--- src/rtl/fwd_pkg.sv ---
// fwd_pkg: shared encodings for the operand forwarding unit
package fwd_pkg;
  localparam logic [1:0] MTR_ALU = 2'b00;
  localparam logic [1:0] MTR_MEM = 2'b01;
  localparam logic [1:0] MTR_PC  = 2'b10;
  typedef enum logic [1:0] {FS_RF = 2'b00, FS_EX = 2'b01, FS_MEM = 2'b10, FS_WB = 2'b11} fwd_sel_e;
  typedef enum logic [1:0] {RUN, LU, HOLD} state_e;
endpackage

--- src/rtl/fwd_src_slice.sv ---
// fwd_src_slice: per-source match, forwarding select and freeze hold latch
module fwd_src_slice
  import fwd_pkg::*;
#(
  parameter int DATA_W = 32,
  parameter int REG_AW = 5
) (
  input  logic              clk,
  input  logic              rst_n,
  input  logic              id_hold,
  input  logic [REG_AW-1:0] addr,
  input  logic [DATA_W-1:0] rf_data,
  input  logic              ex_regwrite,
  input  logic              ex_memread,
  input  logic [REG_AW-1:0] ex_rd,
  input  logic [DATA_W-1:0] ex_out,
  input  logic              mem_regwrite,
  input  logic [REG_AW-1:0] mem_rd,
  input  logic [1:0]        mem_memtoreg,
  input  logic [DATA_W-1:0] mem_out,
  input  logic [DATA_W-1:0] mem_read_data,
  input  logic [DATA_W-1:0] mem_pc_next,
  input  logic              wb_regwrite,
  input  logic [REG_AW-1:0] wb_rd,
  input  logic [DATA_W-1:0] wb_data,
  output logic [DATA_W-1:0] op,
  output logic [1:0]        sel,
  output logic              lu_hit
);
  logic              hit_ex, fwd_ex, hit_mem, hit_wb, live;
  logic [DATA_W-1:0] mem_val, live_val, hold_q;
  logic              hold_v;
  // match per level; a load in EX is not forwardable and falls through
  always_comb begin
    hit_ex   = ex_regwrite && ex_rd == addr && |addr;
    hit_mem  = mem_regwrite && mem_rd == addr && |addr;
    hit_wb   = wb_regwrite && wb_rd == addr && |addr;
    fwd_ex   = hit_ex && !ex_memread;
    lu_hit   = hit_ex && ex_memread;
    mem_val  = mem_memtoreg[1] ? mem_pc_next : mem_memtoreg == MTR_MEM ? mem_read_data : mem_out;
    live     = fwd_ex || hit_mem || hit_wb;
    live_val = fwd_ex ? ex_out : hit_mem ? mem_val : wb_data;
    sel      = fwd_ex ? FS_EX : hit_mem ? FS_MEM : hit_wb ? FS_WB : FS_RF;
    op       = live ? live_val : hold_v ? hold_q : rf_data;
  end
  // capture values retiring during a freeze; drop them once the front end moves
  always_ff @(posedge clk or negedge rst_n)
    if (!rst_n) begin
      hold_q <= '0;
      hold_v <= 1'b0;
    end else if (id_hold) begin
      if (live) begin
        hold_q <= live_val;
        hold_v <= 1'b1;
      end
    end else hold_v <= 1'b0;
endmodule

--- src/rtl/operand_forward_unit.sv ---
// operand_forward_unit: NUM_SRC-way EX/MEM/WB operand forwarding with load-use stall and freeze hold; FWD_PERF_CNT_EN adds perf counters
module operand_forward_unit
  import fwd_pkg::*;
#(
  parameter int DATA_W  = 32,
  parameter int REG_AW  = 5,
  parameter int NUM_SRC = 2
) (
  input  logic                      clk,
  input  logic                      rst_n,
  input  logic                      id_hold,
  input  logic [NUM_SRC*REG_AW-1:0] src_addr,
  input  logic [NUM_SRC*DATA_W-1:0] src_rf_data,
  input  logic                      ex_regwrite,
  input  logic                      ex_memread,
  input  logic [REG_AW-1:0]         ex_rd,
  input  logic [DATA_W-1:0]         ex_out,
  input  logic                      mem_regwrite,
  input  logic [REG_AW-1:0]         mem_rd,
  input  logic [1:0]                mem_memtoreg,
  input  logic [DATA_W-1:0]         mem_out,
  input  logic [DATA_W-1:0]         mem_read_data,
  input  logic [DATA_W-1:0]         mem_pc_next,
  input  logic                      wb_regwrite,
  input  logic [REG_AW-1:0]         wb_rd,
  input  logic [DATA_W-1:0]         wb_data,
  output logic [NUM_SRC*DATA_W-1:0] op_out,
  output logic [NUM_SRC*2-1:0]      fwd_sel,
  output logic                      lu_stall
`ifdef FWD_PERF_CNT_EN
  ,
  output logic [31:0]               perf_lu_cnt,
  output logic [31:0]               perf_fwd_cnt
`endif
);
  logic [NUM_SRC-1:0] lu_hit;
  state_e             state, state_nx;
  for (genvar g = 0; g < NUM_SRC; g++) begin : g_src
    fwd_src_slice #(.DATA_W(DATA_W), .REG_AW(REG_AW)) u_slice (
      .clk          (clk),
      .rst_n        (rst_n),
      .id_hold      (id_hold),
      .addr         (src_addr[g*REG_AW +: REG_AW]),
      .rf_data      (src_rf_data[g*DATA_W +: DATA_W]),
      .ex_regwrite  (ex_regwrite),
      .ex_memread   (ex_memread),
      .ex_rd        (ex_rd),
      .ex_out       (ex_out),
      .mem_regwrite (mem_regwrite),
      .mem_rd       (mem_rd),
      .mem_memtoreg (mem_memtoreg),
      .mem_out      (mem_out),
      .mem_read_data(mem_read_data),
      .mem_pc_next  (mem_pc_next),
      .wb_regwrite  (wb_regwrite),
      .wb_rd        (wb_rd),
      .wb_data      (wb_data),
      .op           (op_out[g*DATA_W +: DATA_W]),
      .sel          (fwd_sel[g*2 +: 2]),
      .lu_hit       (lu_hit[g])
    );
  end
  // stall request and next state; a freeze owns the pipeline so it masks the stall
  always_comb begin
    lu_stall = |lu_hit && !id_hold;
    state_nx = id_hold ? HOLD : state == HOLD ? RUN : lu_stall ? LU : RUN;
  end
  // stall/freeze state register
  always_ff @(posedge clk or negedge rst_n)
    if (!rst_n) state <= RUN;
    else state <= state_nx;
`ifdef FWD_PERF_CNT_EN
  // saturating counters for load-use cycles and forwarded cycles
  always_ff @(posedge clk or negedge rst_n)
    if (!rst_n) begin
      perf_lu_cnt  <= '0;
      perf_fwd_cnt <= '0;
    end else begin
      if (state == LU && ~&perf_lu_cnt) perf_lu_cnt <= perf_lu_cnt + 32'd1;
      if (|fwd_sel && ~&perf_fwd_cnt) perf_fwd_cnt <= perf_fwd_cnt + 32'd1;
    end
`endif
  a_addr_stable_in_hold : assert property (@(posedge clk) disable iff (!rst_n)
    (id_hold && $past(id_hold)) |-> $stable(src_addr));
endmodule

--- config.mk ---
export PLATFORM = ihp-sg13g2
export DESIGN_NAME = operand_forward_unit
export DESIGN_NICKNAME = d
export VERILOG_FILES = /design/src/rtl/fwd_pkg.sv /design/src/rtl/fwd_src_slice.sv /design/src/rtl/operand_forward_unit.sv
export SDC_FILE = /design/constraint.sdc
export NUM_CORES = 1
export LEC_CHECK = 0
export BUFFER_PORTS_ARGS = -buffer_cell sg13g2_buf_1
export CELL_PAD_IN_SITES_DETAIL_PLACEMENT = 2
export CELL_PAD_IN_SITES_GLOBAL_PLACEMENT = 2
export CORE_MARGIN = 24
export CORE_UTILIZATION = 32
export CTS_CLUSTER_DIAMETER = 100
export DETAILED_ROUTE_END_ITERATION = 8
export GPL_TIMING_DRIVEN = 0
export HOLD_SLACK_MARGIN = 0.15
export PLACE_DENSITY = 0.81
export SLEW_MARGIN = 20
export SYNTH_ARGS = -nofsm -noshare
export SYNTH_HDL_FRONTEND = slang
export SYNTH_HIERARCHICAL = 1
export SYNTH_SLANG_ARGS = --single-unit
--- constraint.sdc ---
create_clock -name clk -period 1.75 [get_ports clk]
set_input_delay 0.0875 -clock clk [delete_from_list [all_inputs] [get_ports clk]]
set_output_delay 0.0875 -clock clk [all_outputs]
set_load 0.02 [all_outputs]
==> reports/results.md, run 1 <==
| Step | Metric | Reported |
|---|---|---|
| status | Status | finished with violations |
| status | Violated checks | fanout limit |
| global routing | GR Overflow Total | 0 |
| global routing | Vias in the first global route | 13,700 |
| cts | Clk Latency, worst-skew pair | 0.30 ns |
| routing | Detailed-route vias per instance | 7.07 |
| job | Number of max-cap violations | 0 |
| floorplanning | Chip height | 274 um |
| worst setup path | Required time of the critical path | 1.66 ns |
| timing | Fmax | 576 MHz |
| cts | Maximum count of clock buffers along a single path | 2 |
| min path | HP Start | mem_pc_next[5] |
| routing | Routed length per instance | 48.1 um |
| placement | Final GP Congestion | 0.571 |
| floorplanning | Standard cell core area | 50,300 um^2 |
| timing | Final Hold Vio Count | 0 |
| synth | Synth area leader | dfrbpq_1 |
| floorplanning | X dimension of the die | 274 um |
| worst setup path | Cell repeated most along the worst path | buf_8 |
| min path | Hold-critical path endpoint | g_src[1].u_slice/hold_q[5]$_DFFE_PN0P_ |
| finish | Final instance area | 23,100 um^2 |
| routing | First DRT Iteration DRCs | 1,200 |
| cts | CTS Sinks | 66 |
| synth | Cell with the most instances after synthesis | nand2_1 |
| power | Lkg Pwr | 1.82 uW |
| synth | Share of synthesized cell area in and, or, nand and nor gates | 0.319 |
| min path | Worst min path class | primary input to flop |
| finish | Area added between synthesis and finish | 41.5% |
| synth | Post-synthesis net count | 1,602 |
| finish | Share of cells above drive strength 1 | 0.129 |
| global routing | Number of antenna violations at the first check in global routing | 0 |
| synth | Leading post-synthesis cells by instance count | 194 x nand2_1, 176 x nand3_1, 146 x mux2_1, 128 x a21oi_1, 84 x buf_1 |
| synth | Dominant cells by area after synthesis | dfrbpq_1 20%, mux2_1 16%, nand3_1 9.8% |
| worst setup path | Biggest cell delay along the critical path | 0.21 ns |
| synth | Share of the synthesized area in compound gates (AO/OA/AOI/OAI) | 0.195 |
| placement | Placed cell area | 19,600 um^2 |
| synth | Dominant combinational cell family by area after synthesis | simple AND/OR/NAND/NOR gates |
| timing | Count of pins over their slew limit | 0 |
| synth | Main flop type after synthesis | dfrbpq_1 |
| timing | Max-fanout violation count | 1 |
| finish | # diodes | 0 |
| routing | Total number of vias | 13,700 |
| synth | Mux cell area share after synthesis | 0.162 |
| cts | CTS buffer count | 17 |
| routing | Final antenna-violating net count | 0 |
| worst setup path | Reg-to-reg startpoint | g_src[0].u_slice/hold_q[31]$_DFFE_PN0P_ |
| floorplanning | Number of top-level pins | 327 |
| synth | Fraction of the yosys area taken by sequential cells | 0.198 |
| placement | Worst setup slack before clock tree synthesis | -0.870 ns |
| power | Worst vdd ir | 19.1 mV |
| cts | Root Buffer Master | buf_8 |
| worst setup path | Ordered cell list for the critical path | buf_4 -> nor4_2 -> nand2b_1 -> buf_2 -> and3_1 -> buf_2 -> buf_8 -> buf_8 -> buf_4 -> buf_8 -> buf_8 -> buf_8 -> a21oi_1 -> buf_2 |
| worst setup path | Logic depth of the worst register-to-register path | 4 |
| global routing | Wire length of the first global-routing pass | 127,000 um |
| worst setup path | Worst EP arrival | 1.65 ns |
| timing | Total of endpoints with negative setup slack in the final report | 0 |
| routing | Remaining design rule violation count | 0 |
| timing | Worst Setup Slack, final | 0.0153 ns |
| timing | Worst-margin pin slew | 0.375 ns |
| synth | Number of storage elements in the synthesis netlist | 66 |
| timing | Layout Skew | 0 ns |
| power | Power per cell area | 262 nW/um^2 |
| worst setup path | Type of the worst setup path | primary input to output port |
| floorplanning | Tap cell count | 0 |
| timing | Worst-case hold slack | 0.222 ns |
| worst setup path | Largest fanout on the critical path | 8 |
| cts | Clock transition at the registers of the reported paths | 0.03 ns |
| routing | Total routed wirelength | 93,400 um |
| timing | Fin crit period | 1.73 ns |
| worst setup path | Setup crit end kind | output port |
| timing | Max-slew headroom at the worst pin | 0.851 |
| finish | Post-layout nets | 2,186 |
| min path | Worst hold path stage count | 6 |
| placement | Number of buffer cells added on primary ports | 322 |
| synth | Number of unique standard cell types used by synthesis | 28 |
| cts | CTS tree | built |
| synth | Combined area of all synthesized cells | 16,300 um^2 |
| synth | Xor and xnor area share after synthesis | 0.0267 |
| worst setup path | Critical path startpoint category | primary input |
| cts | Number of H-tree branching levels | 4 |
| timing | Tcrit/Tclk final | 0.991 |
| worst setup path | Endpoint of the lowest-slack register-to-register path | g_src[0].u_slice/hold_q[31]$_DFFE_PN0P_ |
| synth | Area share of the leading cell type in the synthesized netlist | 0.198 |
| placement | Post-DP HPWL | 75,900 um |
| floorplanning | Initial standard-cell utilization of the core | 0.325 |
| routing | Number of iterations in the first detailed-routing pass | 5 |
| global routing | Pin count of the biggest net entering global routing | 17 |
| worst setup path | Slowest library cell on the worst path | a21oi_1 |
| global routing | Total GRT Usage | 0.156 |
| worst setup path | Setup slack of the worst register-to-register path | 0.70 ns |
| synth | Count of synthesis-stage warnings from yosys | 5 |
| floorplanning | Die outline area | 75,000 um^2 |
| floorplanning | Std cell rows | 59 |
| synth | Mean instance size in the synthesized netlist | 12.2 um^2 |
| synth | Number of cells produced by synthesis | 1,344 |
-- worst max-delay path, delay by kind of cell --
family	cells	cell delay, ns
buf+inv	10	0.99
compound gates	1	0.21
simple gates	3	0.36
-- area by class of cell --
cell class                      count  area, um^2
Sequential cell                    66        3240
Multi-Input combinational cell   1078       11600
Inverter                           62         337
Timing Repair Buffer              569        5620
Clock buffer                       17         749
Buffer                            134        1550
Fill cell                        3512       27200
Clock inverter                     14        76.2
-- placed cells by master (no fill, tap or decap), drive strengths merged --
master | Yosys | final
buf | 138 | 650
nand2 | 230 | 230
nand3 | 176 | 176
mux2 | 146 | 146
a21oi | 128 | 128
o21ai | 80 | 80
inv | 62 | 76
dlygate4sd3 | 0 | 70
dfrbpq | 66 | 66
nand4 | 58 | 58
a21o | 56 | 56
nor2b | 56 | 56
a22oi | 54 | 54
nor2 | 18 | 18
xor2 | 16 | 16
xnor2 | 14 | 14
nor3 | 12 | 12
nor4 | 8 | 8
and2 | 8 | 8
nand2b | 8 | 8
and3 | 6 | 6
or3 | 2 | 2
nand3b | 2 | 2
-- cells by family (layout without fill, tap and decap cells) --
| family | after synthesis | count (layout) |
|---|---|---|
| AO/OA/AOI/OAI | 318 | 318 |
| flip-flops | 66 | 66 |
| AND/OR/NAND/NOR | 584 | 584 |
| buffers and inverters | 200 | 796 |
| XOR/XNOR | 30 | 30 |
| multiplexers | 146 | 146 |
-- sequential cells by signal, summed over array words and instances, names as in the netlist --
register	flops
g_src.u_slice/hold_q	64
g_src.u_slice/hold_v	2
-- stage by stage --
step	utilization	TNS [ns]	total power [uW]	instances
2_1_floorplan	-	0	3000	1344
3_3_place_gp	0.371	-39.53	3590	1666
3_5_place_dp	0.390	-67.91	3710	1800
4_1_cts	0.451	0	5960	1936
5_1_grt	0.460	-0.143	6240	1940
6_report	0.460	0	6050	1940
-- where the power goes --
group,internal [uW],switching [uW]
logic,781,1000
registers,2100,78.5
clock network,1390,691
-- metal layers --
| metal | vias to the layer above | wire length [um] | global-route usage |
|---|---|---|---|
| Metal4 | 34 | 8980 | 0.0213 |
| Metal3 | 894 | 40700 | 0.246 |
| Metal5 | - | 340 | 0 |
| Metal1 | 5978 | - | - |
| Metal2 | 6801 | 43400 | 0.372 |
-- worst max-delay path by stage --
stage | start | end | slack, ns | cells after the start
6_report | src_addr[6] | fwd_sel[3] | 0.02 | 14
5_1_grt | src_addr[0] | g_src[0].u_slice/hold_q[31]$_DFFE_PN0P_ | -0.03 | 12
4_1_cts | src_addr[6] | op_out[57] | 0.001 | 12
3_5_place_dp | src_addr[5] | op_out[63] | -0.87 | 13
3_3_place_gp | rst_n | g_src[1].u_slice/hold_q[13]$_DFFE_PN0P_ | -0.58 | 1
2_1_floorplan | src_addr[4] | g_src[0].u_slice/hold_q[17]$_DFFE_PN0P_ | 0.44 | 9
-- what timing repair did --
action,4_1_cts,5_1_grt
pin swaps,20,29
hold endpoints to repair,64,0
hold buffers,70,0
gates resized for setup,191,63
setup endpoints to repair,118,89
gates cloned,0,0
setup buffers,35,16
(Power assumes the default switching activity.)
==> inputs of run 2 (changes only) <==
--- a/config.mk
+++ b/config.mk
@@ -15,6 +15,7 @@
 export GPL_TIMING_DRIVEN = 0
 export HOLD_SLACK_MARGIN = 0.15
 export PLACE_DENSITY = 0.81
+export SETUP_SLACK_MARGIN = 0.2
 export SLEW_MARGIN = 20
 export SYNTH_ARGS = -nofsm -noshare
 export SYNTH_HDL_FRONTEND = slang
==> reports/results.md, run 2 (synthesis gave the netlist of run 1 again) <==
| Step | Metric | Reported |
|---|---|---|
| timing | Worst-margin pin slew | 0.378 ns |
| routing | Remaining design rule violation count | 0 |
| routing | Final antenna-violating net count | 0 |
| finish | Area taken by flip-flops and latches | 3230 um^2 |
| floorplanning | Standard cell core area | 50,300 um^2 |
| cts | Clk Latency, worst-skew pair | 0.33 ns |
| power | Lkg Pwr | 1.69 uW |
| status | Violated checks | fanout limit, setup timing |
| worst setup path | Cell repeated most along the worst path | buf_8 |
| worst setup path | Worst EP arrival | 1.93 ns |
| cts | Root Buffer Master | buf_8 |
| routing | First DRT Iteration DRCs | 1,743 |
| power | Clock group share of total power | 0.336 |
| routing | Amount of wire on Metal4 after detailed routing | 18,100 um |
| global routing | Vias in the first global route | 14,500 |
| timing | Layout Skew | 0 ns |
| timing | Fmax | 496 MHz |
| routing | Detailed-route vias per instance | 7.80 |
| power | Fraction of power consumed by combinational cells | 0.333 |
| finish | Leading cell types in the layout, fill and taps excluded | 433 x buf_1, 176 x nand3_1, 173 x nand2_1 |
| cts | Clock transition at the registers of the reported paths | 0.03 ns |
| power | P_sw | 2190 uW |
| finish | Post-layout nets | 2,288 |
| global routing | GR Overflow Total | 0 |
| placement | Final GP Congestion | 0.571 |
| worst setup path | Biggest cell delay along the critical path | 0.14 ns |
| timing | Final Hold Vio Count | 0 |
| routing | Routed length per instance | 57.8 um |
| placement | Worst setup slack before clock tree synthesis | -0.870 ns |
| finish | Commonest non-fill, non-tap cell in the layout | buf_1 |
| worst setup path | Reg-to-reg startpoint | g_src[1].u_slice/hold_v$_DFFE_PN0P_ |
| finish | Register with the most flip-flops | g_src.u_slice/hold_q |
| finish | Share of cells above drive strength 1 | 0.221 |
| min path | HP Start | mem_pc_next[5] |
| worst setup path | Type of the worst setup path | primary input to output port |
| worst setup path | Setup crit end kind | output port |
| floorplanning | Chip height | 274 um |
| routing | Number of iterations in the first detailed-routing pass | 5 |
| placement | Number of buffer cells added on primary ports | 322 |
| floorplanning | Std cell rows | 59 |
| timing | Worst Setup Slack, final | -0.267 ns |
| finish | Area added between synthesis and finish | 68.0% |
| cts | CTS buffer count | 17 |
| power | Sequential Power Share | 0.330 |
| global routing | Wire length of the first global-routing pass | 140,000 um |
| floorplanning | Die outline area | 75,000 um^2 |
| floorplanning | Initial standard-cell utilization of the core | 0.325 |
| timing | Total of endpoints with negative setup slack in the final report | 13 |
| timing | Count of pins over their slew limit | 0 |
| worst setup path | Largest fanout on the critical path | 2 |
| routing | Total routed wire length on the Metal2 layer | 52,600 um |
| worst setup path | Buffers plus inverters on the worst setup path | 18 |
| finish | # diodes | 0 |
| power | Cell-internal power | 4490 uW |
| finish | Largest register FFs | 64 |
| global routing | Pin count of the biggest net entering global routing | 17 |
| worst setup path | CP startpoint | ex_rd[3] |
| status | Status | finished with violations |
| finish | Count of fill cells added during filler insertion | 3,163 |
| job | Number of max-cap violations | 0 |
| timing | Max-fanout violation count | 1 |
| cts | Maximum count of clock buffers along a single path | 2 |
| timing | Post-route setup TNS | -0.518 ns |
| routing | Total routed wirelength | 118,000 um |
| floorplanning | Number of top-level pins | 327 |
| timing | Unrepaired setup endpoints after global routing | yes |
| worst setup path | Critical path startpoint category | primary input |
| timing | Max-slew headroom at the worst pin | 0.849 |
| cts | CTS tree | built |
| power | Worst vdd ir | 7.36 mV |
| timing | Tcrit/Tclk final | 1.15 |
| global routing | Number of antenna violations at the first check in global routing | 0 |
| power | Switching share of total power | 0.328 |
| routing | Total number of vias | 15,900 |
| global routing | Total GRT Usage | 0.172 |
| routing | Routed length on Metal3 | 46,900 um |
| placement | Post-DP HPWL | 75,900 um |
| worst setup path | Top Family by Delay on Critical Path | buffers and inverters |
| finish | Regs by FF count | g_src.u_slice/hold_q (64), g_src.u_slice/hold_v (2) |
| worst setup path | Slowest library cell on the worst path | nor3_2 |
| cts | CTS Sinks | 66 |
| cts | Number of H-tree branching levels | 4 |
| worst setup path | Required time of the critical path | 1.66 ns |
| min path | Worst min path class | primary input to flop |
| floorplanning | Tap cell count | 0 |
| power | Power per cell area | 243 nW/um^2 |
| worst setup path | Ordered cell list for the critical path | buf_16 -> xnor2_1 -> buf_1 -> buf_1 -> buf_1 -> buf_1 -> buf_2 -> buf_8 -> buf_8 -> buf_8 -> buf_8 -> buf_8 -> buf_8 -> buf_8 -> buf_8 -> buf_8 -> buf_8 -> buf_2 -> nand3_1 -> nor3_2 -> nor2_2 -> nor2_2 -> buf_8 |
| finish | Area of the multi-input gates | 11,900 um^2 |
| floorplanning | X dimension of the die | 274 um |
| timing | Fin crit period | 2.02 ns |
[run 2: cell types whose count changed in the layout (fill, tap and decap cells not counted), sizes merged]
cell / change
buf: +108
dlygate4sd3: -6
[run 2: metrics by stage]
| step | power (uW) | util | instances | cell area (um^2) | hold WS, ns |
|---|---|---|---|---|---|
| floorplan | 3000 | - | 1344 | 16300 | 0.185 |
| global placement | 3590 | 0.371 | 1666 | 18700 | 0.307 |
| detailed placement | 3710 | 0.390 | 1800 | 19600 | 0.319 |
| CTS | 6030 | 0.487 | 1969 | 24500 | 0.198 |
| global route | 6830 | 0.546 | 2042 | 27500 | 0.186 |
| finish | 6680 | 0.546 | 2042 | 27500 | 0.219 |
[run 2: final timing paths]
kind / slack, ns / cells past startpoint / to
worst max register to register: 0.84 / 5 / g_src[1].u_slice/hold_v$_DFFE_PN0P_
min in group asynchronous: 0.32 / 2 / g_src[1].u_slice/hold_q[16]$_DFFE_PN0P_
worst min register to register: 0.37 / 2 / g_src[1].u_slice/hold_q[20]$_DFFE_PN0P_
worst max-delay path: -0.27 / 23 / lu_stall
max in group asynchronous: 0.65 / 4 / g_src[0].u_slice/hold_q[10]$_DFFE_PN0P_
worst min-delay path: 0.22 / 6 / g_src[1].u_slice/hold_q[5]$_DFFE_PN0P_
[run 2: power by group through the flow]
stage,Clock (uW),Sequential [uW],Combinational [uW]
floorplan,0,2160,841
global placement,0,2190,1400
detailed placement,0,2190,1520
CTS,2070,2170,1780
global route,2300,2210,2320
finish,2250,2210,2220
[run 2: cell type report]
type,count,area share
Buffer,138,0.0914
Sequential cell,66,0.118
Timing Repair Buffer,667,0.315
Clock inverter,14,0.00278
Clock buffer,17,0.0273
Inverter,62,0.0123
Multi-Input combinational cell,1078,0.433
[run 2: layer usage]
metal   global-route usage  up-vias  share of wire
Metal1                   -     6182              -
Metal2               0.412     8063           0.45
Metal3               0.255     1623           0.40
Metal4              0.0403       60           0.15
Metal5             0.00149        -         0.0039
[run 2: tightest hold or removal path: cells and delay by family]
family                 cells  cell delay [ns]
AOI/OAI and AO/OA          2             0.14
and+or+nand+nor            3             0.20
buffers and inverters      1             0.06
[run 2: what timing repair did]
action | CTS | global route
setup buffers | 71 | 76
hold endpoints to repair | 64 | 0
setup endpoints to repair | 127 | 124
hold buffers | 67 | 0
pin swaps | 37 | 102
resized for setup | 362 | 298
==> inputs of run 3 (changes only) <==
--- a/config.mk
+++ b/config.mk
@@ -5,18 +5,18 @@
 export SDC_FILE = /design/constraint.sdc
 export NUM_CORES = 1
 export LEC_CHECK = 0
+export ABC_AREA = 1
 export BUFFER_PORTS_ARGS = -buffer_cell sg13g2_buf_1
 export CELL_PAD_IN_SITES_DETAIL_PLACEMENT = 2
 export CELL_PAD_IN_SITES_GLOBAL_PLACEMENT = 2
 export CORE_MARGIN = 24
-export CORE_UTILIZATION = 32
+export CORE_UTILIZATION = 29
 export CTS_CLUSTER_DIAMETER = 100
 export DETAILED_ROUTE_END_ITERATION = 8
 export GPL_TIMING_DRIVEN = 0
 export HOLD_SLACK_MARGIN = 0.15
 export PLACE_DENSITY = 0.81
 export SETUP_SLACK_MARGIN = 0.2
-export SLEW_MARGIN = 20
 export SYNTH_ARGS = -nofsm -noshare
 export SYNTH_HDL_FRONTEND = slang
 export SYNTH_HIERARCHICAL = 1
==> reports/results.md, run 3 <==
| Step | Metric | Reported |
|---|---|---|
| status | Status | finished with violations |
| status | Violated checks | fanout limit |
| routing | First DRT Iteration DRCs | 647 |
| finish | Area taken by flip-flops and latches | 3230 um^2 |
| timing | Fin crit period | 1.49 ns |
| cts | CTS Sinks | 66 |
| synth | Synth area leader | nand2_1 |
| worst setup path | Largest fanout on the critical path | 8 |
| worst setup path | Worst EP arrival | 1.40 ns |
| synth | Fraction of the yosys area taken by sequential cells | 0.216 |
| synth | Mux cell area share after synthesis | 0 |
| routing | Number of iterations in the first detailed-routing pass | 5 |
| finish | Leading cell types in the layout, fill and taps excluded | 627 x nand2_1, 355 x buf_1, 198 x nand3_1, 198 x nand2b_1, 102 x buf_2 |
| timing | Worst-margin pin slew | 0.280 ns |
| global routing | Wire length of the first global-routing pass | 108,000 um |
| routing | Routed length per instance | 38.1 um |
| floorplanning | Initial standard-cell utilization of the core | 0.296 |
| floorplanning | Tap cell count | 0 |
| timing | Fmax | 673 MHz |
| min path | Worst min path class | primary input to flop |
| synth | Dominant combinational cell family by area after synthesis | simple AND/OR/NAND/NOR gates |
| timing | Max-fanout violation count | 1 |
| worst setup path | Type of the worst setup path | primary input to output port |
| worst setup path | Logic depth of the worst register-to-register path | 6 |
| min path | Worst hold path stage count | 6 |
| floorplanning | Chip height | 275 um |
| power | Power per cell area | 332 nW/um^2 |
| placement | Worst setup slack before clock tree synthesis | -0.199 ns |
| cts | Clock transition at the registers of the reported paths | 0.03 ns |
| synth | Mean instance size in the synthesized netlist | 10.1 um^2 |
| finish | Area of the multi-input gates | 10,700 um^2 |
| finish | # diodes | 0 |
| synth | Count of synthesis-stage warnings from yosys | 5 |
| synth | Area share of the leading cell type in the synthesized netlist | 0.330 |
| synth | Dominant cells by area after synthesis | nand2_1 33%, dfrbpq_1 22%, nand2b_1 12% |
| routing | Final antenna-violating net count | 0 |
| global routing | Metal2 Usage GRT | 0.309 |
| synth | Combined area of all synthesized cells | 15,000 um^2 |
| floorplanning | Die outline area | 75,800 um^2 |
| routing | Total routed wirelength | 76,600 um |
| finish | Count of fill cells added during filler insertion | 3,731 |
| global routing | GR Overflow Total | 0 |
| global routing | Peak-usage layer in the global routing report | Metal2 |
| global routing | Total GRT Usage | 0.128 |
| synth | Share of the synthesized area in compound gates (AO/OA/AOI/OAI) | 0.0448 |
| timing | Total of endpoints with negative setup slack in the final report | 0 |
| finish | Largest register FFs | 64 |
| finish | Area added between synthesis and finish | 43.3% |
| floorplanning | Number of top-level pins | 327 |
| worst setup path | Critical path startpoint category | primary input |
| placement | Post-DP HPWL | 62,500 um |
| timing | Count of pins over their slew limit | 0 |
| cts | Number of H-tree branching levels | 4 |
| timing | Final Hold Vio Count | 0 |
| worst setup path | Required time of the critical path | 1.66 ns |
| power | Overall power of the completed layout | 7120 uW |
| synth | Leading post-synthesis cells by instance count | 682 x nand2_1, 198 x nand2b_1, 198 x nand3_1, 70 x nor2b_1, 68 x a21oi_1 |
| synth | Main flop type after synthesis | dfrbpq_1 |
| synth | Number of storage elements in the synthesis netlist | 66 |
| cts | CTS tree | built |
| routing | Total number of vias | 11,900 |
| floorplanning | X dimension of the die | 275 um |
| worst setup path | Setup crit end kind | output port |
| job | Number of max-cap violations | 0 |
| timing | Max-slew headroom at the worst pin | 0.888 |
| finish | Commonest non-fill, non-tap cell in the layout | nand2_1 |
| finish | Post-layout nets | 2,259 |
| synth | Cell with the most instances after synthesis | nand2_1 |
| global routing | Global routing Metal4 resource utilization | 0.00855 |
| power | Worst vdd ir | 18.9 mV |
| global routing | Number of antenna violations at the first check in global routing | 0 |
| timing | Layout Skew | 0 ns |
| synth | Share of synthesized cell area in and, or, nand and nor gates | 0.637 |
| cts | Clk Latency, worst-skew pair | 0.30 ns |
| finish | Register with the most flip-flops | g_src.u_slice/hold_q |
| cts | CTS buffer count | 17 |
| floorplanning | Std cell rows | 59 |
| routing | Detailed-route vias per instance | 5.92 |
| placement | Final GP Congestion | 0.586 |
| synth | Number of unique standard cell types used by synthesis | 22 |
| synth | Number of cells produced by synthesis | 1,483 |
| floorplanning | Standard cell core area | 50,600 um^2 |
| timing | Unrepaired setup endpoints after global routing | yes |
| synth | Post-synthesis net count | 1,741 |
| power | Lkg Pwr | 1.91 uW |
| global routing | Vias in the first global route | 12,700 |
| timing | Post-route setup TNS | 0 ns |
| placement | Number of buffer cells added on primary ports | 322 |
| timing | Tcrit/Tclk final | 0.849 |
| synth | Xor and xnor area share after synthesis | 0.0174 |
| cts | Root Buffer Master | buf_8 |
| timing | Worst Setup Slack, final | 0.265 ns |
| global routing | Pin count of the biggest net entering global routing | 17 |
| cts | Maximum count of clock buffers along a single path | 2 |
| global routing | Routing usage on Metal3 | 0.205 |
| finish | Regs by FF count | g_src.u_slice/hold_q (64), g_src.u_slice/hold_v (2) |
| finish | Share of cells above drive strength 1 | 0.158 |
| routing | Remaining design rule violation count | 0 |
## run 3: worst max-delay path, cell delays in order
cell	delay, ns
buf_1	0.15
inv_2	0.10
buf_1	0.16
buf_4	0.14
nand2_1	0.05
nand3_1	0.09
nand2_1	0.07
nand3_1	0.13
nand3_1	0.08
nand2_1	0.12
nand2_1	0.06
nand2_1	0.05
buf_2	0.10
## run 3: logic make-up (layout without fill, tap and decap cells)
kind of cell	count (synthesis)	in the layout
XOR/XNOR	18	18
flip-flops	66	66
AO/OA/AOI/OAI	74	74
AND/OR/NAND/NOR	1190	1190
buffers and inverters	135	665
## run 3: repair_timing
item,in CTS,in global routing
hold buffers,41,0
endpoints found under the setup margin,76,107
pin swaps,10,29
setup buffers,14,20
resized for setup,187,194
endpoints found under the hold margin,58,0
## run 3: layout make-up
type                    instances  share of cell area
flip-flops and latches         66               0.151
clock buffers                  17              0.0349
plain buffers                 106              0.0664
repair buffers                499               0.236
inverters                      29             0.00963
clock inverters                14             0.00355
multi-input cells            1282               0.499
## run 3: worst paths after layout
kind | startpoint | endpoint | slack, ns
setup reg to reg | g_src[0].u_slice/hold_v$_DFFE_PN0P_ | g_src[0].u_slice/hold_v$_DFFE_PN0P_ | 0.82
setup / recovery | mem_memtoreg[0] | op_out[10] | 0.26
max in group asynchronous | rst_n | g_src[1].u_slice/hold_q[7]$_DFFE_PN0P_ | 0.84
min in group asynchronous | rst_n | g_src[0].u_slice/hold_q[12]$_DFFE_PN0P_ | 0.23
hold / removal | wb_data[29] | g_src[1].u_slice/hold_q[29]$_DFFE_PN0P_ | 0.17
hold reg to reg | g_src[0].u_slice/hold_q[26]$_DFFE_PN0P_ | g_src[0].u_slice/hold_q[26]$_DFFE_PN0P_ | 0.29
## run 3: routing by layer
layer	share of wire	wire length, um
Metal5	0.0021	160
Metal4	0.041	3150
Metal3	0.45	34100
Metal2	0.51	39200
## run 3: power by group
| group | switching [uW] | total, uW | internal (uW) |
|---|---|---|---|
| combinational | 1140 | 2040 | 903 |
| clock | 646 | 2040 | 1390 |
| sequential | 215 | 3040 | 2830 |
## run 3: through the flow
step | instances | hold slack [ns] | cell area, um^2 | util
2_1_floorplan | 1483 | 0.185 | 15000 | -
3_3_place_gp | 1805 | 0.282 | 17300 | 0.342
3_5_place_dp | 1907 | 0.284 | 18100 | 0.357
4_1_cts | 1993 | 0.153 | 20300 | 0.401
5_1_grt | 2013 | 0.169 | 21500 | 0.424
6_report | 2013 | 0.170 | 21500 | 0.424
